===== src/rtl/alu_pkg.sv =====
// Shared types for the ALU issue/writeback stage: operation types, the
// instruction field layout and the stage FSM states.
package alu_pkg;

  localparam int INSTR_W = 16;
  localparam int REG_AW  = 3;

  typedef enum logic [1:0] {
    OT_MOVE  = 2'b00,
    OT_ARITH = 2'b01,
    OT_LOGIC = 2'b10,
    OT_NOP   = 2'b11
  } ot_e;

  // Field order fixes the bit positions: [15:14] ot, [13:10] opcode,
  // [9:7] rd, [6:4] rs, [3:0] b2opcode.
  typedef struct packed {
    ot_e               ot;
    logic [3:0]        opcode;
    logic [REG_AW-1:0] rd;
    logic [REG_AW-1:0] rs;
    logic [3:0]        b2opcode;
  } instr_t;

  typedef enum logic [1:0] {
    ST_IDLE,
    ST_DECODE,
    ST_EXEC,
    ST_WB
  } state_e;

endpackage


===== src/rtl/alu_issue_wb_if.sv =====
// Instruction handshake plus the operand/control/result bus between the
// issue stage and the ALU.
interface alu_issue_wb_if
  import alu_pkg::*;
#(
  parameter int DW = 16
);
  logic                instr_valid;
  logic [INSTR_W-1:0]  instr;
  logic                instr_ready;

  logic [DW-1:0]       op1;
  logic [DW-1:0]       op2;
  logic [REG_AW-1:0]   op1_regaddr;
  logic [15:0]         op2_regaddr;
  logic [3:0]          ALU_opcode;
  logic [3:0]          ALU_b2opcode;
  logic [1:0]          ALU_OT;

  logic [DW-1:0]       alu_result;
  logic [REG_AW-1:0]   alu_addr;
  logic                za;
  logic                zb;
  logic                eq;
  logic                gt;
  logic                lt;

  // Environment side: supplies instructions and the ALU's answers.
  modport master (
    output instr_valid, instr, alu_result, alu_addr, za, zb, eq, gt, lt,
    input  instr_ready, op1, op2, op1_regaddr, op2_regaddr,
           ALU_opcode, ALU_b2opcode, ALU_OT
  );

  // Stage side: consumes instructions and drives the ALU.
  modport slave (
    input  instr_valid, instr, alu_result, alu_addr, za, zb, eq, gt, lt,
    output instr_ready, op1, op2, op1_regaddr, op2_regaddr,
           ALU_opcode, ALU_b2opcode, ALU_OT
  );
endinterface


===== src/rtl/alu_regfile.sv =====
// NREG x DW register file: two operand read ports, one debug read port and a
// single synchronous write port; cleared by reset.
module alu_regfile
  import alu_pkg::*;
#(
  parameter int NREG = 8,
  parameter int DW   = 16
) (
  input  logic              clk,
  input  logic              rst,
  input  logic              we,
  input  logic [REG_AW-1:0] waddr,
  input  logic [DW-1:0]     wdata,
  input  logic [REG_AW-1:0] raddr_a,
  output logic [DW-1:0]     rdata_a,
  input  logic [REG_AW-1:0] raddr_b,
  output logic [DW-1:0]     rdata_b,
  input  logic [REG_AW-1:0] dbg_addr,
  output logic [DW-1:0]     dbg_data
);

  logic [DW-1:0] mem [NREG];

  // NOTE: the array must read back as zero after reset, so it is built from
  // resettable flops rather than an inferred RAM macro.
  always_ff @(posedge clk or posedge rst) begin
    if (rst) begin
      for (int i = 0; i < NREG; i++) mem[i] <= '0;
    end else if (we) begin
      mem[waddr] <= wdata;
    end
  end

  assign rdata_a  = mem[raddr_a];
  assign rdata_b  = mem[raddr_b];
  assign dbg_data = mem[dbg_addr];

endmodule


===== src/rtl/alu_issue_wb.sv =====
// Decode/issue + writeback stage around the ALU: one instruction in flight,
// operands held for EXEC_CYCLES, result written back to R[alu_addr].
module alu_issue_wb
  import alu_pkg::*;
#(
  parameter int NREG        = 8,
  parameter int DW          = 16,
  parameter int EXEC_CYCLES = 1
) (
  input  logic              clk,
  input  logic              rst,
  alu_issue_wb_if.slave     bus,
  output logic [4:0]        flags,
  output logic              wb_valid,
  output logic              busy,
  input  logic [REG_AW-1:0] dbg_addr,
  output logic [DW-1:0]     dbg_data
);

  localparam int            CW        = (EXEC_CYCLES > 1) ? $clog2(EXEC_CYCLES) : 1;
  localparam logic [CW-1:0] EXEC_LOAD = CW'(EXEC_CYCLES - 1);

  state_e            state_q, state_d;
  instr_t            instr_q;
  logic [CW-1:0]     exec_cnt;
  logic              accept, issue, wb_now, reg_we;
  logic [DW-1:0]     rd_data, rs_data;
  logic [DW-1:0]     op1_q, op2_q;
  logic [REG_AW-1:0] rd_q, rs_q;
  logic [3:0]        opc_q, b2_q;
  ot_e               ot_q;

  // NOTE: every flop uses <= so all processes see the pre-edge values and
  // the result does not depend on process evaluation order.
  always_ff @(posedge clk or posedge rst) begin
    if (rst) state_q <= ST_IDLE;
    else     state_q <= state_d;
  end

  // NOTE: defaults come first so no path through the case leaves a signal
  // unassigned, which would otherwise infer a latch.
  always_comb begin
    state_d = state_q;
    accept  = 1'b0;
    issue   = 1'b0;
    wb_now  = 1'b0;
    unique case (state_q)
      ST_IDLE: begin
        if (bus.instr_valid) begin
          accept  = 1'b1;
          state_d = ST_DECODE;
        end
      end
      ST_DECODE: begin
        issue   = 1'b1;
        state_d = ST_EXEC;
      end
      ST_EXEC: begin
        if (exec_cnt == '0) state_d = ST_WB;
      end
      ST_WB: begin
        wb_now  = 1'b1;
        state_d = ST_IDLE;
      end
      default: state_d = ST_IDLE;
    endcase
  end

  // ALU drive registers only change in DECODE, so they stay put through EXEC
  // and WB; OT falls back to the idle/zero path once writeback is done.
  always_ff @(posedge clk or posedge rst) begin
    if (rst) begin
      instr_q  <= '0;
      exec_cnt <= '0;
      op1_q    <= '0;
      op2_q    <= '0;
      rd_q     <= '0;
      rs_q     <= '0;
      opc_q    <= '0;
      b2_q     <= '0;
      ot_q     <= OT_NOP;
      flags    <= '0;
    end else begin
      if (accept) instr_q <= instr_t'(bus.instr);

      if (issue) begin
        op1_q    <= rd_data;
        op2_q    <= rs_data;
        rd_q     <= instr_q.rd;
        rs_q     <= instr_q.rs;
        opc_q    <= instr_q.opcode;
        b2_q     <= instr_q.b2opcode;
        ot_q     <= instr_q.ot;
        exec_cnt <= EXEC_LOAD;
      end else if (state_q == ST_EXEC && exec_cnt != '0) begin
        exec_cnt <= exec_cnt - CW'(1);
      end

      if (wb_now) begin
        if (ot_q == OT_LOGIC) flags <= {bus.za, bus.zb, bus.eq, bus.gt, bus.lt};
        ot_q <= OT_NOP;
      end
    end
  end

  assign reg_we   = wb_now && (ot_q != OT_NOP);
  assign wb_valid = reg_we;
  assign busy     = (state_q != ST_IDLE);

  assign bus.instr_ready  = (state_q == ST_IDLE) && !rst;
  assign bus.op1          = op1_q;
  assign bus.op2          = op2_q;
  assign bus.op1_regaddr  = rd_q;
  assign bus.op2_regaddr  = {{(16 - REG_AW){1'b0}}, rs_q};
  assign bus.ALU_opcode   = opc_q;
  assign bus.ALU_b2opcode = b2_q;
  assign bus.ALU_OT       = ot_q;

  // The write target comes from the ALU, not rd: moves may redirect it.
  alu_regfile #(
    .NREG (NREG),
    .DW   (DW)
  ) u_regfile (
    .clk      (clk),
    .rst      (rst),
    .we       (reg_we),
    .waddr    (bus.alu_addr),
    .wdata    (bus.alu_result),
    .raddr_a  (instr_q.rd),
    .rdata_a  (rd_data),
    .raddr_b  (instr_q.rs),
    .rdata_b  (rs_data),
    .dbg_addr (dbg_addr),
    .dbg_data (dbg_data)
  );

endmodule


===== src/flat_wrapper.sv =====
// flat-port wrapper written by rule: the top's interface ports become plain ports
module alu_issue_wb_flat import alu_pkg::*;
#(
  parameter int NREG        = 8,
  parameter int DW          = 16,
  parameter int EXEC_CYCLES = 1
)
  (clk, rst, flags, wb_valid, busy, dbg_addr, dbg_data, bus_instr_valid, bus_instr, bus_alu_result, bus_alu_addr, bus_za, bus_zb, bus_eq, bus_gt, bus_lt, bus_instr_ready, bus_op1, bus_op2, bus_op1_regaddr, bus_op2_regaddr, bus_ALU_opcode, bus_ALU_b2opcode, bus_ALU_OT);
  alu_issue_wb_if #(.DW(DW)) bus_i ();
  input  logic clk;
  input  logic rst;
  output logic [4:0] flags;
  output logic wb_valid;
  output logic busy;
  input  logic [REG_AW-1:0] dbg_addr;
  output logic [DW-1:0] dbg_data;
  input wire logic [$bits(bus_i.instr_valid)-1:0] bus_instr_valid;
  input wire logic [$bits(bus_i.instr)-1:0] bus_instr;
  input wire logic [$bits(bus_i.alu_result)-1:0] bus_alu_result;
  input wire logic [$bits(bus_i.alu_addr)-1:0] bus_alu_addr;
  input wire logic [$bits(bus_i.za)-1:0] bus_za;
  input wire logic [$bits(bus_i.zb)-1:0] bus_zb;
  input wire logic [$bits(bus_i.eq)-1:0] bus_eq;
  input wire logic [$bits(bus_i.gt)-1:0] bus_gt;
  input wire logic [$bits(bus_i.lt)-1:0] bus_lt;
  output wire logic [$bits(bus_i.instr_ready)-1:0] bus_instr_ready;
  output wire logic [$bits(bus_i.op1)-1:0] bus_op1;
  output wire logic [$bits(bus_i.op2)-1:0] bus_op2;
  output wire logic [$bits(bus_i.op1_regaddr)-1:0] bus_op1_regaddr;
  output wire logic [$bits(bus_i.op2_regaddr)-1:0] bus_op2_regaddr;
  output wire logic [$bits(bus_i.ALU_opcode)-1:0] bus_ALU_opcode;
  output wire logic [$bits(bus_i.ALU_b2opcode)-1:0] bus_ALU_b2opcode;
  output wire logic [$bits(bus_i.ALU_OT)-1:0] bus_ALU_OT;
  assign bus_i.instr_valid = bus_instr_valid;
  assign bus_i.instr = bus_instr;
  assign bus_i.alu_result = bus_alu_result;
  assign bus_i.alu_addr = bus_alu_addr;
  assign bus_i.za = bus_za;
  assign bus_i.zb = bus_zb;
  assign bus_i.eq = bus_eq;
  assign bus_i.gt = bus_gt;
  assign bus_i.lt = bus_lt;
  assign bus_instr_ready = bus_i.instr_ready;
  assign bus_op1 = bus_i.op1;
  assign bus_op2 = bus_i.op2;
  assign bus_op1_regaddr = bus_i.op1_regaddr;
  assign bus_op2_regaddr = bus_i.op2_regaddr;
  assign bus_ALU_opcode = bus_i.ALU_opcode;
  assign bus_ALU_b2opcode = bus_i.ALU_b2opcode;
  assign bus_ALU_OT = bus_i.ALU_OT;
  alu_issue_wb #(.NREG(NREG), .DW(DW), .EXEC_CYCLES(EXEC_CYCLES)) u_core (.clk(clk), .rst(rst), .bus(bus_i), .flags(flags), .wb_valid(wb_valid), .busy(busy), .dbg_addr(dbg_addr), .dbg_data(dbg_data));
endmodule

===== config.mk =====
export PLATFORM = ihp-sg13g2
export DESIGN_NAME = alu_issue_wb_flat
export DESIGN_NICKNAME = d
export VERILOG_FILES = /design/src/rtl/alu_pkg.sv /design/src/rtl/alu_issue_wb_if.sv /design/src/rtl/alu_regfile.sv /design/src/rtl/alu_issue_wb.sv /design/src/flat_wrapper.sv
export SDC_FILE = /design/constraint.sdc
export NUM_CORES = 1
export LEC_CHECK = 0
export BUFFER_PORTS_ARGS = -buffer_cell sg13g2_buf_2
export CORE_MARGIN = 18
export CORE_UTILIZATION = 59
export CTS_CLUSTER_SIZE = 5
export DETAILED_ROUTE_END_ITERATION = 8
export PLACE_DENSITY = 0.87
export SETUP_SLACK_MARGIN = 0.2
export SLEW_MARGIN = 10
export SYNTH_ARGS = -nofsm -noshare
export SYNTH_HDL_FRONTEND = slang
export SYNTH_SLANG_ARGS = --single-unit
export TNS_END_PERCENT = 30

===== constraint.sdc =====
create_clock -name clk -period 4.8 [get_ports clk]
set_input_delay 0.24 -clock clk [delete_from_list [all_inputs] [get_ports clk]]
set_output_delay 0.24 -clock clk [all_outputs]
set_load 0.03 [all_outputs]

# Yosys cells after proc, flatten, opt, wreduce, memory -nomap -nowiden

Cells that the tools add are included.

Register bits: 200
Bits in latches: 0
Memory bits (writable): 0
Bits in read-only memories: 0
Input port bits: 46
Output and inout bits: 85
Logic and storage cells: 74
Memories kept: 0

Add/sub/neg operators: 1
$mul: 0
Divide/modulo/power cells: 0
$lt $le $gt $ge: 5
Equal/unequal tests: 7
Shift-type cells: 0
Mux-type cells: 23
Bitwise operators: 4
Reductions and logical operators: 11

Operator list:

| kind                | count |
|---|---|
| $bmux 16 s3         | 3 |
| $bwmux 128          | 1 |
| $mux 16             | 7 |
| $demux 16 s3        | 1 |
| $ge 4x4->1 const B  | 4 |
| $not 3->4           | 4 |
| $mux 2              | 4 |
| $pmux 2 s4          | 1 |
| $eq 2x2->1 const B  | 3 |
| $mux 1              | 6 |
| $ne 2x2->1 const B  | 3 |
| $reduce_bool 2->1   | 3 |
| $logic_and 1x1->1   | 4 |
| $lt 4x1->1 const B  | 1 |
| $reduce_and 2->1    | 2 |
| $eq 2x1->1 const B  | 1 |
| $logic_not 2->1     | 1 |
| $logic_not 1->1     | 1 |
| $sub 1x1->1 const B | 1 |

# Depth between registers and ports, before layout

Gate-level depths: netlist of run 1.

Depth in word-level cells: 6
Gate-level depth with buffers: 7
Depth with buffers taken out: 3

# Hierarchy

A second synthesis of run 1 with hierarchy kept.

Cell total of the unflattened synthesis: 657
Area, all modules: 19307.0 um2

By module, submodules not included:

| module       | times used | cells an instance | area each (um2) | seq. area each (um2) |
|---|---|---|---|---|
| alu_regfile  | 1          | 476               | 14101.5         | 6270.6 |
| alu_issue_wb | 1          | 181               | 5205.5          | 3527.2 |

# Worst setup path after synthesis of run 1

No wires, ideal clock.

Kind: in2out
Start point: in dbg_addr[0]
End point: out dbg_data[10]
Arrival time: 1009 ps
Required time: 4560 ps
Setup slack: 3551 ps
Cell stages on the path: 4
Buffers on the path: 2
Cells stage by stage: buf_2 -> buf_2 -> mux4_1 -> mux2_1

Longest elaborated chain between the ends: 4

Ends and longest elaborated chain:

| element                                    | RTL line           | source |
|---|---|---|
| from (decl)                                | flat_wrapper.sv:15 | `input logic [REG_AW-1:0] dbg_addr;` |
| $not 3->4 (implied by the code)            | alu_regfile.sv:36  | `assign dbg_data = mem[dbg_addr];` |
| $bmux 16 s3                                | alu_regfile.sv:36  |  |
| $mux 16 (implied by the code) (2 in a row) | alu_regfile.sv:36  |  |
| to (decl)                                  | flat_wrapper.sv:16 | `output logic [DW-1:0] dbg_data;` |

No other way between the ends. The select of a mux whose other input is x is not followed.

# Worst setup path after layout of run 1

Start point: in dbg_addr[0]
End point: out dbg_data[11]

The elaborated chain is that of the path after synthesis.

==> results of run 1 <==
==> report_power, final <==
part	internal, uW	switching, uW
Clock	994	507
Sequential	3290	475
Combinational	1590	1060
==> cell families (layout without fill, tap and decap cells) <==
group / after synthesis / in the layout / share of synthesized area
AOI/OAI and AO/OA: 2 / 2 / 0.000898
xor gates and xnor gates: 1 / 1 / 0.000718
buffers and inverters: 98 / 272 / 0.0705
DFF: 200 / 200 / 0.485
muxes: 404 / 404 / 0.426
other: 1 / 13 / 0.000359
and+or+nand+nor: 31 / 31 / 0.0166
==> cells in the mapped netlist <==
library cell	instances	area (sq um)
nand2_1	2	14.5
buf_4	10	145
xor2_1	1	14.5
buf_1	37	269
buf_16	8	363
nand2_2	1	10.9
nor4_2	4	87.1
buf_2	19	172
nor2_2	1	10.9
tielo	1	7.26
dfrbpq_1	200	9800
inv_1	5	27.2
mux4_1	64	2440
buf_8	19	448
o21ai_1	2	18.1
and2_1	2	18.1
nand2b_1	3	27.2
nor2b_1	3	27.2
or2_1	4	36.3
nand4_1	4	43.5
nor2_1	6	43.5
nor3_2	1	16.3
mux2_1	340	6170
==> cell type report <==
type / instances / area, sq um / share of cell area
flip-flops and latches: 200 / 9800 / 0.442
multi-input cells: 438 / 8980 / 0.405
repair buffers: 210 / 1740 / 0.0783
clock buffers: 49 / 1500 / 0.0678
tie cells: 13 / 94.3 / 0.00425
clock inverters: 8 / 43.5 / 0.00196
inverters: 5 / 27.2 / 0.00123
==> routing by layer <==
layer | wire (microns) | vias up
Metal1 | - | 3307
Metal2 | 20600 | 3420
Metal5 | 5 | -
Metal3 | 16900 | 225
Metal4 | 1780 | 4
==> per-stage QoR <==
stage,util,area [sq um],setup slack (ps)
2_1_floorplan,-,20300,962
3_3_place_gp,0.615,20600,2850
3_5_place_dp,0.615,20600,2780
4_1_cts,0.661,22200,2850
5_1_grt,0.661,22200,2800
6_report,0.661,22200,2850
==> flip-flops by register name (all words and copies together) (netlist names) <==
name / cells
u_core.u_regfile.mem: 128
u_core.state_q: 2
u_core.bus.op1_regaddr: 3
u_core.instr_q: 16
u_core.bus.ALU_OT: 2
u_core.bus.ALU_opcode: 4
u_core.bus.ALU_b2opcode: 4
u_core.flags: 5
u_core.exec_cnt: 1
u_core.bus.op2: 16
u_core.bus.op1: 16
u_core.rs_q: 3
==> worst min-delay path by stage <==
stage	from	to	slack, ps	cells after the start
after global placement	u_core.exec_cnt	u_core.exec_cnt	260	2
final	bus_instr[14]	u_core.instr_q[14]	60	2
after detailed placement	u_core.exec_cnt	u_core.exec_cnt	270	2
after floorplan	u_core.exec_cnt	u_core.exec_cnt	250	2
after global routing	bus_instr[15]	u_core.instr_q[15]	30	2
after CTS	bus_lt	u_core.flags[0]	30	2
==> worst reg2reg max path, stage delays in order, from the launching register on <==
cell	delay [ps]
dfrbpq_1	260
nand2_2	180
nor4_2	460
buf_1	280
buf_1	280
mux2_1	220
==> impl_metrics.ini, run 1 <==
[setup_path]
r2r-start = u_core.state_q[1]
crit_fanout = 8
worstPathRequired_ps = 4560
endpoint_kind = output port
r2r_cells = 5
slowest_stage = buf_1
cp-endpoint = dbg_data[11]
crit_path_start = dbg_addr[0]
slowest_delay_ps = 420
crit_type = in2out
path_depth = 6
crit_path_start_kind = input port
cpLargestDelayFamily = buffers and inverters
crit_chain = buf_2 -> buf_1 -> buf_1 -> mux4_1 -> mux2_1 -> buf_2
crit_buf_inv = 4
worstPathArrival_ps = 1710
regToRegSetupSlack_ps = 3000
r2r-end = u_core.u_regfile.mem[48]

[global_route]
use_metal2 = 0.275
antenna_found_initial = 0
grt.overflow.total = 0
grt_use_metal4 = 0.00261
grt_max_degree = 17
metal3_usage = 0.159
grt_pass1_wl_mm = 58.8
grt-busiest-layer = Metal2
grt_usage = 0.106
grt_pass1_vias = 7368

[job]
drv_cap = 0

[power]
irDropWorstVdd_mv = 3.54
powerDensity_mw_per_mm2 = 357
total_power_uw = 7920
p_leak_uw = 0.894

[drt]
via_per_inst = 7.54
drt_iter0_markers = 485
wl_per_cell_microns = 42.5
vias = 6956
ant_nets = 0
dr.pass1.iters = 4
wirelength_mm = 39.3
drt_drc_violations_left = 0

[clocking]
tritoncts = built
ctsHoldBuffers = 0
clockBufferDepth = 3
numClockSinks = 200
htreeDepth = 5
cts.reportedPaths.clkPinSlew_ps = 30
ctsResizeCount = 0
clock_latency_ps = 380
cts-root-buf = buf_8
cts_setup_buffers = 0
cts-buffers-inserted = 49

[floorplanning]
dieArea_sq_mm = 0.0489
tapCellCount = 0
die_x_microns = 221
coreArea_sq_mm = 0.0335
die_h_microns = 221
row_count = 48
pin_count = 131
start_util = 0.603

[synthesis]
syn_area_sq_mm = 0.0202
netlist_instances = 737
yosysWarnings = 1
synth-seq-area-share = 0.485
yosys_register_bits = 200
ys_types = 23
avgSynthCellArea_sq_um = 27.4

[sta]
drv_slew = 0
setup_tns_ps = 0
finalHoldViolations = 0
period_share = 0.406
tightest_slew_ps = 505
holdWs_ps = 63.5
fmax_ghz = 0.514
rsz0062_at_grt = no
drv_fanout = 1
fin_skew_ps = 11.2
fin_crit_ps = 1950
finalSetupViolCount = 0
maxSlewHeadroom = 0.798

[final_layout]
final_common_cell = mux2_1
fill_cells = 1408
final_layout_size_suffix_gt1_frac = 0.187
antenna_cells = 0
finalNonFillerCells = 923
finalNetCount = 963
layout_common_cells = 340 x mux2_1, 200 x dfrbpq_1, 117 x buf_2, 93 x buf_1, 64 x mux4_1
area_growth_pct = 9.77

[place]
dp.cells = 866
place_congestion = 0.495
hpwl_mm = 28.8
portBuffers = 117

[worst_hold_path]
hp-class = in2reg

[run_status]
failed_checks = max-fanout violations
outcome = finished with violations
Note: power is estimated with default switching activity, not from simulation.
==> run 2: changes to the inputs <==
--- a/config.mk
+++ b/config.mk
@@ -7,10 +7,10 @@
 export LEC_CHECK = 0
 export BUFFER_PORTS_ARGS = -buffer_cell sg13g2_buf_2
 export CORE_MARGIN = 18
-export CORE_UTILIZATION = 59
+export CORE_UTILIZATION = 53
 export CTS_CLUSTER_SIZE = 5
 export DETAILED_ROUTE_END_ITERATION = 8
-export PLACE_DENSITY = 0.87
+export PLACE_DENSITY = 0.83
 export SETUP_SLACK_MARGIN = 0.2
 export SLEW_MARGIN = 10
 export SYNTH_ARGS = -nofsm -noshare
==> constraint.sdc (replaced) <==
create_clock -name clk -period 1.7 [get_ports clk]
set_input_delay 0.085 -clock clk [delete_from_list [all_inputs] [get_ports clk]]
set_output_delay 0.085 -clock clk [all_outputs]
set_load 0.03 [all_outputs]
==> impl_metrics.ini, run 2 (synthesis gave the netlist of run 1 again) <==
[worst_hold_path]
hp-class = in2reg

[power]
clkPwrFrac = 0.189
powerDensity_mw_per_mm2 = 973
total_power_uw = 22500
pwr-share-comb = 0.340
p_sw_frac = 0.255
p_leak_uw = 1.10
internal_power_uw = 16800
irDropWorstVdd_mv = 11.8
p_seq_frac = 0.471
p_sw_uw = 5730

[clocking]
cts_setup_buffers = 0
numClockSinks = 200
cts-buffers-inserted = 49
cts.reportedPaths.clkPinSlew_ps = 30
tritoncts = built
htreeDepth = 5
clock_latency_ps = 370
cts-root-buf = buf_8
clockBufferDepth = 3

[drt]
dr.pass1.iters = 4
via_per_inst = 6.93
drt_drc_violations_left = 0
vias = 6817
wl_per_cell_microns = 38.7
ant_nets = 0
wirelength_mm = 38.1
drt_iter0_markers = 285

[floorplanning]
coreArea_sq_mm = 0.0376
die_h_microns = 231
tapCellCount = 0
die_x_microns = 231
dieArea_sq_mm = 0.0535
start_util = 0.538
row_count = 51
pin_count = 131

[job]
drv_cap = 0

[sta]
fin_ws_ps = 290
fin_skew_ps = 6.71
setup_tns_ps = 0
period_share = 0.830
finalHoldViolations = 0
finalSetupViolCount = 0
fin_crit_ps = 1410
drv_fanout = 1
maxSlewHeadroom = 0.846
drv_slew = 0
rsz0062_at_grt = no
tightest_slew_ps = 387
fmax_ghz = 0.709

[place]
portBuffers = 117
place_congestion = 0.518
pre_cts_ws_ps = 330
place_area_sq_mm = 0.0209
hpwl_mm = 28.1

[setup_path]
worstPathRequired_ps = 1950
r2r-end = u_core.u_regfile.mem[37]
cp-endpoint = u_core.u_regfile.mem[37]
regToRegSetupSlack_ps = 290
crit_path_start_kind = flop
cpMostUsedCell = buf_1
r2r-start = u_core.state_q[0]
crit_path_start = u_core.state_q[0]
worstPathArrival_ps = 1660
crit_chain = buf_1 -> and2_1 -> nand4_1 -> buf_1 -> mux2_1
crit_type = reg2reg
crit_fanout = 7
endpoint_kind = flop
slowest_delay_ps = 300
slowest_stage = buf_1
r2r_cells = 5

[final_layout]
fin_area_sq_mm = 0.0231
top_register = u_core.u_regfile.mem
area_growth_pct = 14.5
largest_reg_flops = 128
antenna_cells = 0
fill_cells = 1685
final_common_cell = mux2_1
layout_common_cells = 340 x mux2_1, 200 x dfrbpq_1, 143 x buf_2, 80 x buf_1, 64 x mux4_1
final_layout_size_suffix_gt1_frac = 0.212
finalNetCount = 1024

[global_route]
grt_usage = 0.0932
antenna_found_initial = 0
grt_pass1_wl_mm = 57.9
grt_pass1_vias = 7465
grt_max_degree = 17
grt.overflow.total = 0

[run_status]
outcome = finished with violations
failed_checks = max-fanout violations
[run 2: critical path, delay by kind of cell (launching register included)]
family	cells	cell delay, ps
buffers and inverters	2	450
and+or+nand+nor	2	420
DFF	1	220
muxes	1	190
[run 2: cell type report]
class / instances / area (sq um) / area share
Sequential cell: 200 / 9800 / 0.424
Multi-Input combinational cell: 438 / 8980 / 0.388
Timing Repair Buffer: 271 / 2680 / 0.116
Clock buffer: 49 / 1500 / 0.0650
Tie cell: 13 / 94.3 / 0.00408
Clock inverter: 8 / 43.5 / 0.00188
Inverter: 5 / 32.7 / 0.00141
[run 2: stage by stage]
stage / hold slack [ps] / cells / utilization
2_1_floorplan: 214 / 749 / -
6_report: 74.4 / 984 / 0.616
5_1_grt: 62.9 / 984 / 0.616
3_5_place_dp: 275 / 888 / 0.558
3_3_place_gp: 262 / 888 / 0.558
4_1_cts: 49.4 / 984 / 0.616
[run 2: repair_timing]
action | CTS | global route
hold buffers | 39 | 0
gates resized for setup | 0 | 0
hold endpoints to repair | 151 | 0
[run 2: worst min-delay path by stage]
stage	start	endpoint	slack (ps)	depth (start not counted)
global placement	u_core.exec_cnt	u_core.exec_cnt	260	2
detailed placement	bus_lt	u_core.flags[0]	270	2
floorplan	bus_lt	u_core.flags[0]	210	1
global route	bus_alu_addr[0]	u_core.u_regfile.mem[95]	60	3
CTS	bus_alu_addr[1]	u_core.u_regfile.mem[95]	50	4
finish	bus_alu_addr[1]	u_core.u_regfile.mem[95]	70	4
[run 2: per-layer routing]
| metal | GRT usage | wire (microns) | vias to the layer above |
|---|---|---|---|
| Metal1 | - | - | 3431 |
| Metal2 | 0.235 | 20700 | 3318 |
| Metal3 | 0.147 | 17000 | 68 |
| Metal4 | 0.000973 | 373 | 0 |
| Metal5 | 0 | 0 | - |
[run 2: power groups by stage]
stage / sequential [uW] / combinational (uW) / clock (uW)
after floorplan: 10500 / 5990 / 0
after global placement: 10600 / 7460 / 0
after detailed placement: 10600 / 7560 / 0
after CTS: 10600 / 7650 / 4280
after global routing: 10800 / 8080 / 4490
final: 10600 / 7650 / 4260
